This run uses the ASAP7 PDK with modified .lib files. The gates' delay, capacitance and power values were changed, so the results differ from those of the original ASAP7. The other PDK files (.lef, .gds, wire RC) are unchanged.

File: src/rtl/mvau_act_replay_buf_pkg.sv
`default_nettype none
// ============================================================================
//  Module      : mvau_defn (package)
//  Description : Shared MVAU activation-buffer parameters, derived fold
//                counts, activation word type and replay-buffer state type.
//  Revision    : 1.0 - initial release
// ============================================================================
package mvau_defn;

    localparam int SIMD    = 2;
    localparam int TSrcI   = 4;
    localparam int MatrixW = 8;
    localparam int MatrixH = 4;
    localparam int PE      = 2;
    localparam int SF      = MatrixW / SIMD;
    localparam int NF      = MatrixH / PE;

    typedef logic [SIMD-1:0][TSrcI-1:0] act_word_t;

    typedef enum logic [0:0] {
        FILL   = 1'b0,
        REPLAY = 1'b1
    } rbuf_state_t;

    // Index width that never collapses to zero bits for single-entry ranges
    function automatic int clog2_min1(input int n);
        return (n > 1) ? $clog2(n) : 1;
    endfunction

endpackage
`default_nettype wire

File: src/rtl/mvau_act_replay_buf_fold_ctr.sv
`default_nettype none
// ============================================================================
//  Module      : mvau_fold_ctr
//  Description : SIMD-fold / PE-fold counters with wrap, fold-boundary flags
//                and weight word address nf*SF+sf.
//  Revision    : 1.0 - initial release
// ============================================================================
module mvau_fold_ctr
    import mvau_defn::*;
#(
    parameter int SF  = 4,
    parameter int NF  = 2,
    parameter int SFW = clog2_min1(SF),
    parameter int AW  = clog2_min1(SF * NF)
) (
    input  logic           clk,
    input  logic           rst,
    input  logic           i_step,
    output logic [SFW-1:0] o_sf,
    output logic           o_sf_last,
    output logic           o_nf_last,
    output logic [AW-1:0]  o_addr
);

    localparam int NFW = clog2_min1(NF);

    logic [SFW-1:0] r_sf;
    logic [NFW-1:0] r_nf;
    logic           w_sf_last;
    logic           w_nf_last;

    assign w_sf_last = (r_sf == SFW'(SF - 1));
    assign w_nf_last = w_sf_last && (r_nf == NFW'(NF - 1));

    assign o_sf      = r_sf;
    assign o_sf_last = w_sf_last;
    assign o_nf_last = w_nf_last;
    assign o_addr    = AW'(int'(r_nf) * SF + int'(r_sf));

    // Advance sf each step; wrap sf into nf, and wrap both after the last pass
    always_ff @(posedge clk or posedge rst) begin
        if (rst) begin
            r_sf <= '0;
            r_nf <= '0;
        end else if (i_step) begin
            if (w_sf_last) begin
                r_sf <= '0;
                r_nf <= w_nf_last ? '0 : r_nf + 1'b1;
            end else begin
                r_sf <= r_sf + 1'b1;
            end
        end
    end

endmodule
`default_nettype wire

File: src/rtl/mvau_act_replay_buf.sv
`default_nettype none
// ============================================================================
//  Module      : mvau_act_replay_buf
//  Description : Input-activation buffer for mvau_stream. Passes one vector
//                through while storing it, then replays it once per
//                remaining PE fold with matching weight address and flags.
//  Revision    : 1.0 - initial release
// ============================================================================
module mvau_act_replay_buf
    import mvau_defn::*;
#(
    parameter int SIMD    = mvau_defn::SIMD,
    parameter int TSrcI   = mvau_defn::TSrcI,
    parameter int MatrixW = mvau_defn::MatrixW,
    parameter int MatrixH = mvau_defn::MatrixH,
    parameter int PE      = mvau_defn::PE
) (
    input  logic                                                  clk,
    input  logic                                                  rst,
    input  logic                                                  in_v,
    output logic                                                  in_rdy,
    input  logic [SIMD*TSrcI-1:0]                                 in_act,
    output logic                                                  out_v,
    input  logic                                                  out_rdy,
    output logic [SIMD*TSrcI-1:0]                                 out_act,
    output logic [clog2_min1((MatrixW/SIMD)*(MatrixH/PE))-1:0]    out_wgt_addr,
    output logic                                                  out_sf_last,
    output logic                                                  out_nf_last
);

    localparam int C_SF  = MatrixW / SIMD;
    localparam int C_NF  = MatrixH / PE;
    localparam int C_W   = SIMD * TSrcI;
    localparam int C_SFW = clog2_min1(C_SF);
    localparam int C_AW  = clog2_min1(C_SF * C_NF);

    if (MatrixW % SIMD != 0) begin : g_bad_matrixw
        $fatal(1, "MatrixW must be a multiple of SIMD");
    end
    if (MatrixH % PE != 0) begin : g_bad_matrixh
        $fatal(1, "MatrixH must be a multiple of PE");
    end

    rbuf_state_t      r_state;
    logic [C_W-1:0]   r_buf [C_SF];

    logic             w_out_free;
    logic             w_in_xfer;
    logic             w_step;
    logic [C_SFW-1:0] w_sf;
    logic             w_sf_last;
    logic             w_nf_last;
    logic [C_AW-1:0]  w_addr;

    // Output register may load whenever it is empty or being drained
    assign w_out_free = !out_v || out_rdy;
    assign in_rdy     = !rst && (r_state == FILL) && w_out_free;
    assign w_in_xfer  = in_v && in_rdy;
    // One fold word is produced per step: an accepted input in FILL, a buffer read in REPLAY
    assign w_step     = (r_state == FILL) ? w_in_xfer : w_out_free;

    mvau_fold_ctr #(
        .SF  (C_SF),
        .NF  (C_NF),
        .SFW (C_SFW),
        .AW  (C_AW)
    ) u_fold_ctr (
        .clk       (clk),
        .rst       (rst),
        .i_step    (w_step),
        .o_sf      (w_sf),
        .o_sf_last (w_sf_last),
        .o_nf_last (w_nf_last),
        .o_addr    (w_addr)
    );

    // Capture each accepted word of the first pass for later replay (contents not reset)
    always_ff @(posedge clk) begin
        if (w_in_xfer) begin
            r_buf[w_sf] <= in_act;
        end
    end

    // FILL/REPLAY sequencing and the registered output word with its address and flags
    always_ff @(posedge clk or posedge rst) begin
        if (rst) begin
            r_state      <= FILL;
            out_v        <= 1'b0;
            out_act      <= '0;
            out_wgt_addr <= '0;
            out_sf_last  <= 1'b0;
            out_nf_last  <= 1'b0;
        end else begin
            if (w_out_free) begin
                out_v <= w_step;
                if (w_step) begin
                    out_act      <= (r_state == FILL) ? in_act : r_buf[w_sf];
                    out_wgt_addr <= w_addr;
                    out_sf_last  <= w_sf_last;
                    out_nf_last  <= w_nf_last;
                end
            end
            case (r_state)
                FILL: begin
                    if (w_in_xfer && w_sf_last && (C_NF != 1)) begin
                        r_state <= REPLAY;
                    end
                end
                REPLAY: begin
                    if (w_step && w_nf_last) begin
                        r_state <= FILL;
                    end
                end
                default: r_state <= FILL;
            endcase
        end
    end

endmodule
`default_nettype wire

File: config.mk
export PLATFORM = asap7
export DESIGN_NAME = mvau_act_replay_buf
export DESIGN_NICKNAME = d
export VERILOG_FILES = /design/src/rtl/mvau_act_replay_buf_pkg.sv /design/src/rtl/mvau_act_replay_buf_fold_ctr.sv /design/src/rtl/mvau_act_replay_buf.sv
export SDC_FILE = /design/constraint.sdc
export NUM_CORES = 1
export LEC_CHECK = 0
export ABC_AREA = 0
export BC_NLDM_LIB_FILES = /design/modified/asap7sc7p5t_AO_RVT_FF_nldm_211120.lib /design/modified/asap7sc7p5t_INVBUF_RVT_FF_nldm_220122.lib /design/modified/asap7sc7p5t_OA_RVT_FF_nldm_211120.lib /design/modified/asap7sc7p5t_SIMPLE_RVT_FF_nldm_211120.lib /design/modified/asap7sc7p5t_SEQ_RVT_FF_nldm_220123.lib
export BUFFER_PORTS_ARGS = -buffer_cell BUFx2_ASAP7_75t_R
export CAP_MARGIN = 5
export CELL_PAD_IN_SITES_DETAIL_PLACEMENT = 1
export CELL_PAD_IN_SITES_GLOBAL_PLACEMENT = 2
export CORE_MARGIN = 0.75
export CORE_UTILIZATION = 39
export CORNER = BC
export DETAILED_ROUTE_END_ITERATION = 10
export PLACE_DENSITY_LB_ADDON = 0.1
export SETUP_SLACK_MARGIN = 30.0
export SYNTH_ARGS = -nofsm -noshare
export SYNTH_HDL_FRONTEND = slang
export SYNTH_SLANG_ARGS = --single-unit
File: constraint.sdc
# times in ps, capacitances in fF
create_clock -name clk -period 220 [get_ports clk]
set_clock_uncertainty 20 [all_clocks]
set_input_delay 44 -clock clk [delete_from_list [all_inputs] [get_ports clk]]
set_output_delay 44 -clock clk [all_outputs]
set_load 5 [all_outputs]
File: asap7_excerpts/config.mk
# From asap7/config.mk (excerpt)
# The design's config.mk overrides what is set with ?=.
export DONT_USE_CELLS          = *x1p*_ASAP7* *xp*_ASAP7*
export DONT_USE_CELLS          += SDF* ICG*
export IO_PLACER_H             ?= M4
export IO_PLACER_V             ?= M5
export MIN_ROUTING_LAYER       ?= M2
export MIN_CLK_ROUTING_LAYER   ?= M4
export MAX_ROUTING_LAYER       ?= M7
File: asap7_excerpts/tech.lef
# From asap7/lef/asap7_tech_1x_201209.lef (excerpt)
LAYER M2
  TYPE ROUTING ;
  DIRECTION HORIZONTAL ;
  WIDTH 0.018 ;
  PITCH 0.045 0.036 ;
END M2
LAYER M3
  TYPE ROUTING ;
  DIRECTION VERTICAL ;
  PITCH 0.036 ;
  WIDTH 0.018 ;
END M3
LAYER M4
  TYPE ROUTING ;
  DIRECTION HORIZONTAL ;
  PITCH 0.048 ;
  WIDTH 0.024 ;
END M4
LAYER M5
  TYPE ROUTING ;
  DIRECTION VERTICAL ;
  PITCH 0.048 ;
  WIDTH 0.024 ;
END M5
LAYER M6
  TYPE ROUTING ;
  DIRECTION HORIZONTAL ;
  PITCH 0.064 ;
  WIDTH 0.032 ;
END M6
LAYER M7
  TYPE ROUTING ;
  DIRECTION VERTICAL ;
  PITCH 0.064 ;
  WIDTH 0.032 ;
  TYPE ROUTING ;
  DIRECTION VERTICAL ;
END M7
# From asap7/lef/asap7sc7p5t_28_R_1x_220121a.lef (excerpt)
SITE asap7sc7p5t
  CLASS CORE ;
  SIZE 0.054 BY 0.270 ;
END asap7sc7p5t
File: asap7_excerpts/setRC.tcl
# From asap7/setRC.tcl (excerpt)
# Resistance in kohm and capacitance in fF, per um of wire. Final timing uses extracted values instead.
set_layer_rc -layer M2 -resistance 4.62311E-02 -capacitance 1.84542E-01
set_layer_rc -layer M3 -resistance 3.63251E-02 -capacitance 1.53955E-01
set_layer_rc -layer M4 -resistance 2.03083E-02 -capacitance 1.89434E-01
set_layer_rc -layer M5 -resistance 1.93005E-02 -capacitance 1.71593E-01
set_layer_rc -layer M6 -resistance 1.18619E-02 -capacitance 1.76146E-01
set_layer_rc -layer M7 -resistance 1.25311E-02 -capacitance 1.47030E-01
set_wire_rc -signal -resistance 3.23151E-02 -capacitance 1.73323E-01
set_wire_rc -clock -resistance 5.13971E-02 -capacitance 1.44549E-01
File: asap7_excerpts/modified/cells.lib
/* modified .lib: these are not the original PDK's values */
/* An excerpt, not the whole library; the values are the modified ones that the flow read. It holds,
   for a selection of cell families, the type with the most total area after synthesis of the first
   run. It also covers part of the worst setup path after synthesis of the first run. Some of that
   path's arcs have their delay table, with only the index points near the path's slews and loads.
   Of an arc's conditions, only those that set its delay on the path are kept. Further tables are
   examples, with their first few index points only. All files have the units and conditions of the
   first. Other cells, attributes and tables are omitted. */
/* /design/modified/asap7sc7p5t_AO_RVT_FF_nldm_211120.lib (modified) */
library (asap7sc7p5t_AO_RVT_FF_nldm_211120) {
  delay_model : table_lookup;
  capacitive_load_unit (1,ff);
  leakage_power_unit : "1pW";
  time_unit : "1ps";
  voltage_unit : "1V";
  input_threshold_pct_fall : 50;
  input_threshold_pct_rise : 50;
  nom_voltage : 0.77;
  output_threshold_pct_fall : 50;
  output_threshold_pct_rise : 50;
  slew_lower_threshold_pct_fall : 10;
  slew_lower_threshold_pct_rise : 10;
  slew_upper_threshold_pct_fall : 90;
  slew_upper_threshold_pct_rise : 90;
  lu_table_template (delay_template_7x7_x1) {
    variable_1 : input_net_transition;
    variable_2 : total_output_net_capacitance;
  }
  cell (AO21x1_ASAP7_75t_R) {
    area : 0.08748;
    leakage_power () {
      value : 42.6479;
    }
    pin (Y) {
      direction : output;
      function : "(A1 * A2) + (B)";
    }
    pin (A1) {
      direction : input;
      capacitance : 0.663409;
    }
    pin (A2) {
      direction : input;
      capacitance : 0.678565;
    }
    pin (B) {
      direction : input;
      capacitance : 0.678875;
    }
  }
  cell (AO21x2_ASAP7_75t_R) {
    area : 0.10206;
    pin (Y) {
      direction : output;
      function : "(A1 * A2) + (B)";
      timing () {
        related_pin : "B";
        timing_sense : positive_unate;
        timing_type : combinational;
        when : "(!A1 * A2)";
        cell_rise (delay_template_7x7_x1) {
          index_1 ("5, 10");
          index_2 ("1.44, 2.88");
          values ( \
            "10.9949, 13.0996", \
            "12.4584, 14.5614" \
          );
        }
      }
    }
    pin (A1) {
      direction : input;
      capacitance : 0.663009;
    }
    pin (A2) {
      direction : input;
      capacitance : 0.680047;
    }
    pin (B) {
      direction : input;
      capacitance : 0.680318;
    }
  }
}
/* /design/modified/asap7sc7p5t_INVBUF_RVT_FF_nldm_220122.lib (modified) */
library (asap7sc7p5t_INVBUF_RVT_FF_nldm_211120) {
  lu_table_template (delay_template_7x7_x1) {
    variable_1 : input_net_transition;
    variable_2 : total_output_net_capacitance;
  }
  cell (BUFx2_ASAP7_75t_R) {
    area : 0.0729;
    leakage_power () {
      value : 62.6246;
    }
    pin (Y) {
      direction : output;
      function : "A";
    }
    pin (A) {
      direction : input;
      capacitance : 0.617435;
    }
  }
  cell (BUFx3_ASAP7_75t_R) {
    area : 0.08748;
    pin (Y) {
      direction : output;
      function : "A";
      timing () {
        related_pin : "A";
        timing_sense : positive_unate;
        timing_type : combinational;
        cell_rise (delay_template_7x7_x1) {
          index_1 ("10, 20");
          index_2 ("5.76, 11.52, 23.04");
          values ( \
            "13.4249, 17.4583, 25.2742", \
            "15.4997, 19.5005, 27.3189" \
          );
        }
      }
    }
    pin (A) {
      direction : input;
      capacitance : 0.742059;
    }
  }
  cell (INVx1_ASAP7_75t_R) {
    area : 0.04374;
    leakage_power () {
      value : 12.3942;
    }
    pin (Y) {
      direction : output;
      function : "!A";
    }
    pin (A) {
      direction : input;
      capacitance : 0.64953;
    }
  }
  cell (INVx2_ASAP7_75t_R) {
    area : 0.05832;
    pin (Y) {
      direction : output;
      function : "!A";
      timing () {
        related_pin : "A";
        timing_sense : negative_unate;
        timing_type : combinational;
        cell_rise (delay_template_7x7_x1) {
          index_1 ("5, 10");
          index_2 ("11.52, 23.04, 46.08");
          values ( \
            "21.2057, 38.837, 73.9057", \
            "23.1581, 40.7419, 75.8289" \
          );
        }
      }
    }
    pin (A) {
      direction : input;
      capacitance : 1.25443;
    }
  }
}
/* /design/modified/asap7sc7p5t_OA_RVT_FF_nldm_211120.lib (modified) */
library (asap7sc7p5t_OA_RVT_FF_nldm_211120) {
  lu_table_template (delay_template_7x7_x1) {
    variable_1 : input_net_transition;
    variable_2 : total_output_net_capacitance;
  }
  power_lut_template (power_template_7x7_x1) {
    variable_1 : input_transition_time;
    variable_2 : total_output_net_capacitance;
  }
  cell (OA211x2_ASAP7_75t_R) {
    area : 0.11664;
    leakage_power () {
      value : 85.6986;
    }
    pin (Y) {
      direction : output;
      function : "(A1 * B * C) + (A2 * B * C)";
      timing () {
        related_pin : "A1";
        timing_sense : positive_unate;
        timing_type : combinational;
        cell_rise (delay_template_7x7_x1) {
          index_1 ("5, 10, 20");
          index_2 ("1.44, 2.88, 5.76");
          values ( \
            "20.7141, 23.8005, 28.8981", \
            "22.2332, 25.2172, 30.3393", \
            "25.1579, 28.2144, 33.3172" \
          );
        }
      }
      internal_power () {
        related_pin : "C";
        when : "(!A1 * A2 * B)";
        rise_power (power_template_7x7_x1) {
          index_1 ("5, 10, 20");
          index_2 ("1.44, 2.88");
          values ( \
            "0.135448, 0.138989", \
            "0.134192, 0.137613", \
            "0.132633, 0.135523" \
          );
        }
      }
    }
    pin (A1) {
      direction : input;
      capacitance : 0.562813;
    }
    pin (A2) {
      direction : input;
      capacitance : 0.593236;
    }
    pin (B) {
      direction : input;
      capacitance : 0.454498;
    }
    pin (C) {
      direction : input;
      capacitance : 0.465151;
    }
  }
}
/* /design/modified/asap7sc7p5t_SIMPLE_RVT_FF_nldm_211120.lib (modified) */
library (asap7sc7p5t_SIMPLE_RVT_FF_nldm_250407) {
  lu_table_template (delay_template_7x7) {
    variable_1 : input_net_transition;
    variable_2 : total_output_net_capacitance;
  }
  power_lut_template (power_template_7x7) {
    variable_1 : input_transition_time;
    variable_2 : total_output_net_capacitance;
  }
  cell (AND4x1_ASAP7_75t_R) {
    area : 0.10206;
    cell_leakage_power : 34.0754;
    leakage_power () {
      value : 34.0754;
    }
    pin (Y) {
      direction : output;
      function : "(A * B * C * D)";
      timing () {
        related_pin : "D";
        timing_sense : positive_unate;
        timing_type : combinational;
        cell_rise (delay_template_7x7) {
          index_1 ("20, 40");
          index_2 ("0.72, 1.44");
          values ( \
            "21.0917, 23.7161", \
            "22.3986, 25.088" \
          );
        }
      }
    }
    pin (A) {
      direction : input;
      capacitance : 0.756228;
    }
    pin (B) {
      direction : input;
      capacitance : 0.705938;
    }
    pin (C) {
      direction : input;
      capacitance : 0.703928;
    }
    pin (D) {
      direction : input;
      capacitance : 0.724564;
    }
  }
  cell (NAND2x1_ASAP7_75t_R) {
    area : 0.08748;
    cell_leakage_power : 37.9719;
    leakage_power () {
      value : 37.9719;
    }
    pin (Y) {
      direction : output;
      function : "(!A) + (!B)";
      timing () {
        related_pin : "A";
        timing_sense : negative_unate;
        timing_type : combinational;
        cell_rise (delay_template_7x7) {
          index_1 ("5, 10");
          index_2 ("0.72, 1.44");
          values ( \
            "5.73866, 7.22033", \
            "6.95155, 8.44207" \
          );
        }
      }
      internal_power () {
        related_pin : "B";
        rise_power (power_template_7x7) {
          index_1 ("5, 10");
          index_2 ("0.72, 1.44, 2.88");
          values ( \
            "0.165755, 0.181224, 0.195377", \
            "0.151178, 0.164599, 0.180209" \
          );
        }
      }
    }
    pin (A) {
      direction : input;
      capacitance : 0.927923;
    }
    pin (B) {
      direction : input;
      capacitance : 0.929273;
    }
  }
  cell (NOR2x2_ASAP7_75t_R) {
    area : 0.1458;
    cell_leakage_power : 58.7189;
    leakage_power () {
      value : 58.7189;
    }
    pin (Y) {
      direction : output;
      function : "(!A * !B)";
      timing () {
        related_pin : "A";
        timing_sense : negative_unate;
        timing_type : combinational;
        cell_rise (delay_template_7x7) {
          index_1 ("5, 10, 20");
          index_2 ("1.44, 2.88");
          values ( \
            "6.48821, 8.32", \
            "7.62992, 9.52546", \
            "9.1042, 11.3716" \
          );
        }
      }
    }
    pin (A) {
      direction : input;
      capacitance : 2.00289;
    }
    pin (B) {
      direction : input;
      capacitance : 2.11525;
    }
  }
  cell (OR4x1_ASAP7_75t_R) {
    area : 0.10206;
    cell_leakage_power : 51.2176;
    leakage_power () {
      value : 51.2176;
    }
    pin (Y) {
      direction : output;
      function : "(A) + (B) + (C) + (D)";
      timing () {
        related_pin : "A";
        timing_sense : positive_unate;
        timing_type : combinational;
        cell_rise (delay_template_7x7) {
          index_1 ("5, 10, 20");
          index_2 ("0.72, 1.44, 2.88");
          values ( \
            "10.1698, 12.2696, 16.2076", \
            "11.6229, 13.7252, 17.6747", \
            "13.6259, 15.7701, 19.7533" \
          );
        }
      }
    }
    pin (A) {
      direction : input;
      capacitance : 0.676638;
    }
    pin (B) {
      direction : input;
      capacitance : 0.632054;
    }
    pin (C) {
      direction : input;
      capacitance : 0.630704;
    }
    pin (D) {
      direction : input;
      capacitance : 0.649356;
    }
  }
  cell (TIEHIx1_ASAP7_75t_R) {
    area : 0.04374;
    cell_leakage_power : 0.639986;
    leakage_power () {
      value : 0.639986;
    }
    pin (H) {
      direction : output;
      function : "1";
    }
  }
  cell (XNOR2x2_ASAP7_75t_R) {
    area : 0.16038;
    cell_leakage_power : 87.9881;
    leakage_power () {
      value : 87.9881;
    }
    pin (Y) {
      direction : output;
      function : "(A * B) + (!A * !B)";
      timing () {
        related_pin : "A";
        timing_sense : non_unate;
        timing_type : combinational;
        cell_rise (delay_template_7x7) {
          index_1 ("5, 10");
          index_2 ("1.44, 2.88, 5.76");
          values ( \
            "20.5279, 22.7727, 26.8028", \
            "21.6718, 23.9219, 27.9479" \
          );
        }
      }
    }
    pin (A) {
      direction : input;
      capacitance : 1.08224;
    }
    pin (B) {
      direction : input;
      capacitance : 1.01434;
    }
  }
}
/* /design/modified/asap7sc7p5t_SEQ_RVT_FF_nldm_220123.lib (modified) */
library (asap7sc7p5t_SEQ_RVT_FF_nldm_220123) {
  lu_table_template (delay_template_7x7) {
    variable_1 : input_net_transition;
    variable_2 : total_output_net_capacitance;
  }
  power_lut_template (passive_power_template_7x1) {
    variable_1 : input_transition_time;
  }
  cell (DFFHQNx1_ASAP7_75t_R) {
    area : 0.2916;
    leakage_power () {
      value : 52.7443;
    }
    pin (QN) {
      direction : output;
      function : "IQN";
      timing () {
        related_pin : "CLK";
        timing_sense : non_unate;
        timing_type : rising_edge;
        cell_rise (delay_template_7x7) {
          index_1 ("5, 10, 20");
          index_2 ("0.72, 1.44");
          values ( \
            "26.6664, 29.2981", \
            "27.909, 30.5092", \
            "29.9344, 32.5678" \
          );
        }
      }
    }
    pin (CLK) {
      direction : input;
      capacitance : 0.595091;
      internal_power () {
        when : "(!D * !QN)";
        fall_power (passive_power_template_7x1) {
          index_1 ("5, 10");
          values ( \
            "0.635046, 0.62992" \
          );
        }
      }
    }
    pin (D) {
      direction : input;
      capacitance : 0.708339;
    }
    ff (IQN,IQNN) {
      clocked_on : "CLK";
      next_state : "!D";
    }
  }
}
(results with the modified .lib)
# The excerpt's cells in the synthesized netlist of the first run
[synth_cells_by_type]
columns = ["lib_cell", "count", "area_um2"]
rows = [
  ["DFFHQNx1", 32, 9.331],
  ["NAND2x1", 34, 2.974],
  ["OA211x2", 24, 2.799],
  ["AO21x1", 17, 1.487],
  ["INVx1", 33, 1.443],
  ["AND4x1", 9, 0.919],
  ["OR4x1", 9, 0.919],
  ["AO21x2", 8, 0.816],
  ["BUFx2", 9, 0.656],
  ["BUFx3", 5, 0.437],
  ["XNOR2x2", 2, 0.321],
  ["NOR2x2", 1, 0.146],
  ["INVx2", 1, 0.058],
  ["TIEHIx1", 1, 0.044],
  ["other types (15)", 70, 12.422],
  ["all cells", 255, 34.773],
]

# Worst setup path after synthesis of the first run, arc by arc
# No wires, ideal clock.
[synth_path_start]
path_type = "in2reg"
input_arrival_ps = 44.0
[synth_path_arcs]
columns = ["lib_cell", "arc", "edges", "input_transition_ps", "output_load_fF", "arc_delay_ps"]
rows = [
  ["INVx2", "A -> Y", "fall -> rise", 0.0, 18.55, 30.0],
  ["AND4x1", "B -> Y", "rise -> rise", 65.3, 0.74, 26.7],
  ["BUFx3", "A -> Y", "rise -> rise", 10.5, 6.46, 14.0],
  ["BUFx3", "A -> Y", "rise -> rise", 12.2, 11.75, 18.1],
  ["AND4x1", "D -> Y", "rise -> rise", 20.1, 0.67, 20.9],
  ["AO21x2", "B -> Y", "rise -> rise", 9.3, 0.71, 11.2],
]
[synth_capture]
arrival_time_ps = 164.9
required_time_ps = 188.1
slack_ps = 23.2

(results with the modified .lib)
==> results of run 1 <==
==> Yosys cell counts <==
master       count
AND2x2           3
AND3x1           2
AND4x1           9
AO21x1          17
AO21x2           8
AO32x1           1
AOI21x1          9
BUFx2            9
BUFx3            5
BUFx6f           4
DFFASRHQNx1     18
DFFHQNx1        32
INVx1           33
INVx2            1
INVx4            1
NAND2x1         34
NOR2x2           1
OA211x2         24
OA21x2          20
OAI21x1          2
OR2x2            2
OR3x1            3
OR3x2            1
OR4x1            9
OR4x2            1
OR5x1            2
TIEHIx1          1
XNOR2x2          2
XOR2x2           1
==> path summary, 6_finish.rpt <==
kind,start,to,depth (start not counted)
hold reg to reg,out_sf_last,out_sf_last,1
max in group asynchronous,rst,u_fold_ctr.o_sf[1],4
setup / recovery,out_v,in_rdy,4
min in group asynchronous,rst,out_act[0],3
hold / removal,in_act[7],r_buf[2][7],2
setup reg to reg,u_fold_ctr.o_sf[0],out_act[5],5
==> cell type report <==
cell class	count	share of cell area
timing repair buffer	44	0.0892
clock buffer	8	0.0196
multi-input combinational	151	0.381
inverter	35	0.0399
sequential	50	0.402
tap	68	0.0493
tie	18	0.0196
==> flip-flops by register name, indices dropped and copies added, names as in the netlist <==
signal	flops
u_fold_ctr.o_sf	2
out_wgt_addr	3
r_state	1
out_nf_last	1
r_buf	32
out_sf_last	1
out_v	1
u_fold_ctr.r_nf	1
out_act	8
==> cells by family after synthesis <==
| kind of cell | Yosys count | share of synthesized area |
|---|---|---|
| buf+inv | 53 | 0.0939 |
| xor+xnor | 3 | 0.0138 |
| other cells | 1 | 0.00126 |
| simple gates | 67 | 0.181 |
| compound gates | 81 | 0.246 |
| flops | 50 | 0.465 |
==> metal layers <==
metal,wire length [um],up-vias,share of wire
M1,-,949,-
M2,329,1338,0.44
M3,349,88,0.47
M4,44,19,0.059
M5,16,0,0.022
M6,0,0,0
M7,0,-,0
==> power by group <==
group	internal, mW	switching (mW)	total, mW	leakage (nW)
Clock	0.0668	0.119	0.186	0.415
Combinational	0.318	0.486	0.804	8.91
Sequential	0.558	0.103	0.661	2.42
Total	0.943	0.708	1.65	11.7
==> repair_timing <==
action | CTS | global route
resized for setup | 3 | 0
hold buffers | 1 | 0
hold endpoints to repair | 6 | 0
gates cloned | 0 | 0
endpoints found under the setup margin | 1 | 20
pin swaps | 1 | 0
setup buffers | 2 | 2
==> impl_metrics.csv, run 1 <==
group,metric,value,unit
clock_tree,cts_root_buf,"BUFx2",
global_routing,grt_pass1_vias,2280,
critical_path,worstPathMaxFanout,3,
critical_path,cp_cell_sequence,"OR2x2 -> BUFx6f -> AND3x1 -> BUFx3",
route,ant_nets,0,
final_layout,final_cell_area,40.2,um2
power,vdd_ir_drop_max,6.79,mV
clock_tree,tritoncts,"done",
critical_path,critPathTopFamily,"flip-flops",
global_routing,grt_max_degree,24,
placement,hpwl,524,um
route,via_count,2394,
clock_tree,cts.sinks,50,
worst_hold_path,hp-class,"input port to register",
route,drt-wirelength-per-cell,1.98,um
route,drt_first_pass_iters,3,
route,viasPerCell,6.40,
final_layout,stdcell_count,374,
critical_path,cp-start-kind,"register",
critical_path,crit_required,156,ps
critical_path,worstPathArrival,135,ps
logic_synthesis,ys_seq_area_frac,0.465,
clock_tree,cts_buffer_depth,2,
global_routing,use_m3,0.154,
logic_synthesis,ys_ff_latch,50,
logic_synthesis,synth_top_area_frac,0.268,
route,drt-initial-drc-count,35,
timing,timing_hold_violations_final,0,
floorplan,die_x,10.9,um
global_routing,track_usage,0.0788,
logic_synthesis,synthDistinctLibCells,29,
critical_path,cp-end-kind,"primary output",
route,wl,740,um
global_routing,grt_use_m4,0.0190,
power,cellPowerDensity,41100,nW/um2
global_routing,gr-total-overflow,0,
critical_path,cp_num_buf_inv,2,
logic_synthesis,syn_area,34.8,um2
critical_path,r2r_slack,39,ps
timing,tightestPinTransition,54.6,ps
floorplan,initial_core_util,0.403,
timing,slew_violations,0,
final_layout,area_growth,15.6,%
critical_path,critPathSlowestCell,"DFFASRHQNx1",
placement,pre_cts_slack,24.9,ps
placement,placed_area,38.9,um2
clock_tree,insertion_delay,33,ps
timing,rsz0062_at_grt,"true",
global_routing,grt_pass1_wl,1190,um
floorplan,die_y,10.9,um
timing,fin_ws,21.3,ps
timing,fin_crit_sh,0.903,
timing,maxSlewHeadroom,0.829,
final_layout,diodes,0,
clock_tree,htreeDepth,2,
logic_synthesis,synth.avg_cell_area,0.136,um2
floorplan,ios,27,
final_layout,drive_gt1_frac,0.382,
timing,fin_worst_hold_slack,5.86,ps
final_layout,multiInputGateArea,15.3,um2
timing,setup_viol,0,
timing,setup_tns,0,ps
placement,place_congestion,0.538,
final_layout,final_nets,317,
clock_tree,cts_buffers,5,
status,status,"finished clean",
final_layout,post-route-util,0.466,
logic_synthesis,synthCells,255,
final_layout,seq_area,16.2,um2
logic_synthesis,netlist_top_cells_area,"DFFHQNx1, DFFASRHQNx1, NAND2x1",
logic_synthesis,yosysTopAreaCell,"DFFHQNx1",
placement,dp.cells,361,
critical_path,cp_slowest_stage_delay,43,ps
final_layout,nFillCells,579,
timing,fmax,5.03,GHz
route,drcViolationCount,0,
critical_path,crit_type,"register to primary output",
job,maxCapViolCount,0,
timing,fin_crit,199,ps
placement,portBuffers,26,
final_layout,layout_common_cells,"NAND2x1, INVx1, BUFx2, DFFHQNx1, OA211x2",
floorplan,core-area,86.3,um2
power,total_power,1.65,mW
clock_tree,path_clk_slew,28,ps
final_layout,layout_commonest_cell,"NAND2x1",
global_routing,busiest_layer,"M2",
global_routing,use_m2,0.191,
logic_synthesis,yosysWarnings,1,
floorplan,dieArea,120,um2
power,p_leak,11.7,nW
floorplan,num_rows,34,
Power figures use the tool's default switching activity.
==> run 2, diff against run 1 <==
HOLD_SLACK_MARGIN = 10.0   (was unset)
(results with the modified .lib)
==> run 2 against run 1 <==
Effect of this change: setup slack got worse by 0.17 ps; count of clock-buffer cells in the layout is the same; via count grew 4.0%; critical endpoint unchanged.
==> impl_metrics.csv, run 2 (synthesized netlist as in run 1, its figures left out) <==
group,metric,value,unit
status,status,"finished clean",
final_layout,largest_register_ff_count,32,
final_layout,drive_gt1_frac,0.400,
clock_tree,cts_root_buf,"BUFx2",
timing,fin_crit_sh,0.904,
floorplan,die_x,10.9,um
critical_path,crit_required,156,ps
global_routing,grt_pass1_wl,1200,um
global_routing,use_m3,0.160,
critical_path,worstPathMaxFanout,3,
global_routing,grt_pass1_vias,2343,
floorplan,die_y,10.9,um
power,vdd_ir_drop_max,6.78,mV
route,drcViolationCount,0,
timing,maxSlewHeadroom,0.834,
timing,tightestPinTransition,53.2,ps
worst_hold_path,hp-class,"register to register",
power,p_leak,12.0,nW
clock_tree,cts.sinks,50,
placement,hpwl,524,um
floorplan,core-area,86.3,um2
route,drt-wirelength-per-cell,1.97,um
timing,fin_crit,199,ps
critical_path,worstPathArrival,135,ps
route,wl,755,um
final_layout,post-route-util,0.474,
timing,timing_hold_violations_final,0,
final_layout,stdcell_count,383,
floorplan,dieArea,120,um2
critical_path,cp-end-kind,"primary output",
clock_tree,htreeDepth,2,
final_layout,multiInputGateArea,15.3,um2
clock_tree,tritoncts,"done",
route,drt-initial-drc-count,43,
final_layout,nFillCells,589,
clock_tree,insertion_delay,33,ps
placement,place_congestion,0.538,
clock_tree,cts_buffer_depth,2,
route,drt_first_pass_iters,2,
critical_path,crit_type,"register to primary output",
clock_tree,path_clk_slew,28,ps
timing,rsz0062_at_grt,"true",
placement,dp.cells,361,
global_routing,grt_max_degree,24,
placement,portBuffers,26,
final_layout,area_growth,17.5,%
final_layout,diodes,0,
critical_path,cp-start-kind,"register",
global_routing,track_usage,0.0798,
floorplan,num_rows,34,
final_layout,layout_common_cells,"BUFx2, NAND2x1, INVx1",
global_routing,grt_use_m4,0.0180,
global_routing,gr-total-overflow,0,
final_layout,final_nets,326,
timing,setup_tns,0,ps
final_layout,layout_commonest_cell,"BUFx2",
route,ant_nets,0,
timing,slew_violations,0,
final_layout,top_register,"r_buf",
power,cellPowerDensity,40500,nW/um2
final_layout,top_regs,"r_buf (32), out_act (8), out_wgt_addr (3)",
global_routing,use_m2,0.191,
power,total_power,1.66,mW
final_layout,seq_area,16.2,um2
job,maxCapViolCount,0,
timing,fmax,5.03,GHz
floorplan,ios,27,
timing,setup_viol,0,
global_routing,busiest_layer,"M2",
floorplan,initial_core_util,0.403,
route,viasPerCell,6.50,
clock_tree,cts_buffers,5,
route,via_count,2490,
-- run 2: critical path: stages (launching register included) --
cell and delay [ps]:
DFFASRHQNx1 43, OR2x2 20, BUFx6f 9, AND3x1 16, BUFx3 12
-- run 2: cell type report --
type,instances,share of cell area
timing repair buffer,53,0.104
clock buffer,8,0.0193
multi-input combinational,151,0.375
tie,18,0.0193
tap,68,0.0485
sequential,50,0.395
inverter,35,0.0392
-- run 2: layer usage --
layer	share of wire	wire length, um	vias up
M7	0	0	-
M6	0	0	0
M5	0.019	14	0
M4	0.061	46	17
M3	0.48	362	117
M2	0.44	331	1389
M1	-	-	967
-- run 2: through the flow --
| stage | worst slack, ps | hold slack, ps | cell area [um2] |
|---|---|---|---|
| 2_1_floorplan | 34.8 | 11.0 | 35.5 |
| 3_3_place_gp | 24.2 | 12.1 | 38.9 |
| 3_5_place_dp | 24.9 | 12.5 | 38.9 |
| 4_1_cts | 21.7 | 12.6 | 40.7 |
| 5_1_grt | 16.9 | 13.6 | 40.9 |
| 6_report | 21.1 | 12.8 | 40.9 |
-- run 2: worst paths after layout --
kind,from,end,slack [ps],depth (start not counted)
worst max-delay path,out_v,in_rdy,21,4
worst min-delay path,out_sf_last,out_sf_last,13,1
worst max register to register,u_fold_ctr.o_sf[0],out_act[5],39,5
worst min register to register,out_sf_last,out_sf_last,13,1
max in group asynchronous,rst,u_fold_ctr.o_sf[1],145,4
min in group asynchronous,rst,out_v,17,4
-- run 2: repair_timing --
item                                   4_1_cts  5_1_grt
setup endpoints to repair                    1       20
pin swaps                                    1        0
setup buffers                                2        2
gates resized for setup                      3        0
hold buffers                                10        0
endpoints found under the hold margin       22        0
-- run 2: report_power, final --
part           internal, mW  total [mW]  switching, mW
clock network        0.0668       0.187          0.120
logic                 0.320       0.807          0.487
registers             0.558       0.661          0.103
==> run 3, diff against run 2 <==
CORE_UTILIZATION = 40   (was 39)
CTS_BUF_LIST = BUFx4_ASAP7_75t_R BUFx8_ASAP7_75t_R   (was unset)
RECOVER_POWER = 25   (was unset)
(results with the modified .lib)
==> run 3 against run 2 <==
Effect of this change: sequential share of layout area up 0.36 points; first-iteration DRC count up 58%; combinational power down 2%; register-to-register slack worse by 4 ps; count of clock-buffer cells in the layout down 2; die area down 2.2%; final area down 0.89%; utilization up 0.12 points; largest power group unchanged; fmax up 2.9%; non-clock buffer count down 3; hold slack worse by 0.91 ps.
==> impl_metrics.csv, run 3 (synthesized netlist as in run 1, its figures left out) <==
group,metric,value,unit
route,drt_first_pass_iters,3,
clock_tree,cts_buffers,5,
worst_hold_path,hp-class,"register to register",
route,via_count,2443,
final_layout,final_nets,323,
power,p_switching,710,uW
route,viasPerCell,6.43,
timing,rsz0062_at_grt,"true",
critical_path,crit_type,"input port to primary output",
placement,hpwl,513,um
clock_tree,path_clk_slew,18,ps
timing,timing_hold_violations_final,0,
clock_tree,cts_root_buf,"BUFx4",
global_routing,grt_pass1_wl,1160,um
timing,slew_violations,0,
job,maxCapViolCount,0,
placement,place_congestion,0.552,
clock_tree,tritoncts,"done",
placement,pre_cts_slack,29.8,ps
critical_path,worstPathArrival,129,ps
timing,fmax,5.17,GHz
timing,maxSlewHeadroom,0.836,
placement,portBuffers,26,
floorplan,core-area,85.3,um2
final_layout,layout_common_cells,"BUFx2, INVx1, NAND2x1",
power,p_int,928,uW
timing,fin_worst_hold_slack,11.9,ps
route,drt-initial-drc-count,68,
final_layout,top_regs,"r_buf (32), out_act (8), out_wgt_addr (3)",
critical_path,cp_num_buf_inv,5,
final_layout,layout_commonest_cell,"BUFx2",
critical_path,crit_required,156,ps
critical_path,cp_slowest_stage_delay,20,ps
route,drcViolationCount,0,
floorplan,die_x,10.8,um
floorplan,num_rows,34,
clock_tree,insertion_delay,34,ps
power,clockPowerShare,0.111,
timing,fin_crit_sh,0.879,
timing,setup_viol,0,
clock_tree,cts_buffer_depth,2,
clock_tree,cts.sinks,50,
power,p_leak,11.8,nW
route,wl,747,um
power,sequentialPowerShare,0.409,
critical_path,worstPathMaxFanout,6,
route,drt-wirelength-per-cell,1.97,um
power,swShare,0.433,
power,share_comb_of_total_power,0.480,
critical_path,path_common_cell,"BUFx2",
timing,fin_ws,26.7,ps
final_layout,top_register,"r_buf",
status,status,"finished clean",
timing,setup_tns,0,ps
final_layout,nFillCells,576,
timing,fin_crit,193,ps
floorplan,ios,27,
global_routing,grt_max_degree,22,
final_layout,largest_register_ff_count,32,
power,cellPowerDensity,40400,nW/um2
critical_path,critPathTopFamily,"buffers and inverters",
critical_path,cp-start-kind,"input port",
critical_path,critPathSlowestCell,"AND3x1",
floorplan,initial_core_util,0.408,
final_layout,diodes,0,
final_layout,drive_gt1_frac,0.388,
final_layout,area_growth,16.5,%
floorplan,dieArea,117,um2
floorplan,die_y,10.8,um
clock_tree,htreeDepth,2,
power,vdd_ir_drop_max,7.36,mV
route,ant_nets,0,
critical_path,cp_cell_sequence,"BUFx2 -> BUFx2 -> BUFx2 -> INVx1 -> AND3x1 -> BUFx3",
global_routing,gr-total-overflow,0,
timing,tightestPinTransition,52.4,ps
critical_path,cp-end-kind,"primary output",
global_routing,grt_pass1_vias,2287,
global_routing,track_usage,0.0825,
-- run 3: worst paths after layout --
path,cells after the start,startpoint,to,slack [ps]
max in group asynchronous,5,rst,u_fold_ctr.o_sf[0],116
min in group asynchronous,4,rst,out_act[1],18
setup / recovery,6,rst,in_rdy,27
hold reg to reg,1,out_nf_last,out_nf_last,12
setup reg to reg,6,u_fold_ctr.o_sf[1],r_buf[0][4],34
hold / removal,1,out_nf_last,out_nf_last,12
-- run 3: stage by stage --
stage / utilization / area, um2 / power (mW) / cells
after floorplan: - / 35.5 / 1.35 / 272
after global placement: 0.456 / 38.8 / 1.46 / 360
after detailed placement: 0.456 / 38.8 / 1.46 / 360
after CTS: 0.475 / 40.5 / 1.64 / 379
after global routing: 0.475 / 40.5 / 1.70 / 380
final: 0.475 / 40.5 / 1.64 / 380
-- run 3: cell type report --
class                           instances  area (um2)  share of cell area
Clock buffer                            6       0.612              0.0151
Clock inverter                          2       0.131             0.00324
Inverter                               35        1.57              0.0389
Multi-Input combinational cell        151        15.3               0.378
Sequential cell                        50        16.2               0.399
Tap cell                               68        1.98              0.0490
Tie cell                               18       0.787              0.0194
Timing Repair Buffer                   50        3.95              0.0976
-- run 3: layer usage --
layer | vias up | routed length (um) | track usage
M1 | 961 | - | -
M2 | 1379 | 324 | 0.196
M3 | 88 | 365 | 0.168
M4 | 15 | 44 | 0.0164
M5 | 0 | 13 | 0.0197
M6 | 0 | 0 | 0
M7 | - | 0 | 0
-- run 3: power groups by stage --
stage | Combinational (mW) | Sequential [mW] | Clock, mW
global placement | 0.773 | 0.683 | 0
floorplan | 0.684 | 0.667 | 0
CTS | 0.787 | 0.674 | 0.184
detailed placement | 0.777 | 0.684 | 0
global route | 0.831 | 0.681 | 0.191
finish | 0.787 | 0.670 | 0.181
-- run 3: timing repair --
action / 4_1_cts / 5_1_grt
pin swaps: 1 / 0
hold buffers: 10 / 0
setup buffers: 1 / 1
gates resized for setup: 3 / 0
endpoints found under the hold margin: 21 / 0
setup endpoints to repair: 1 / 1
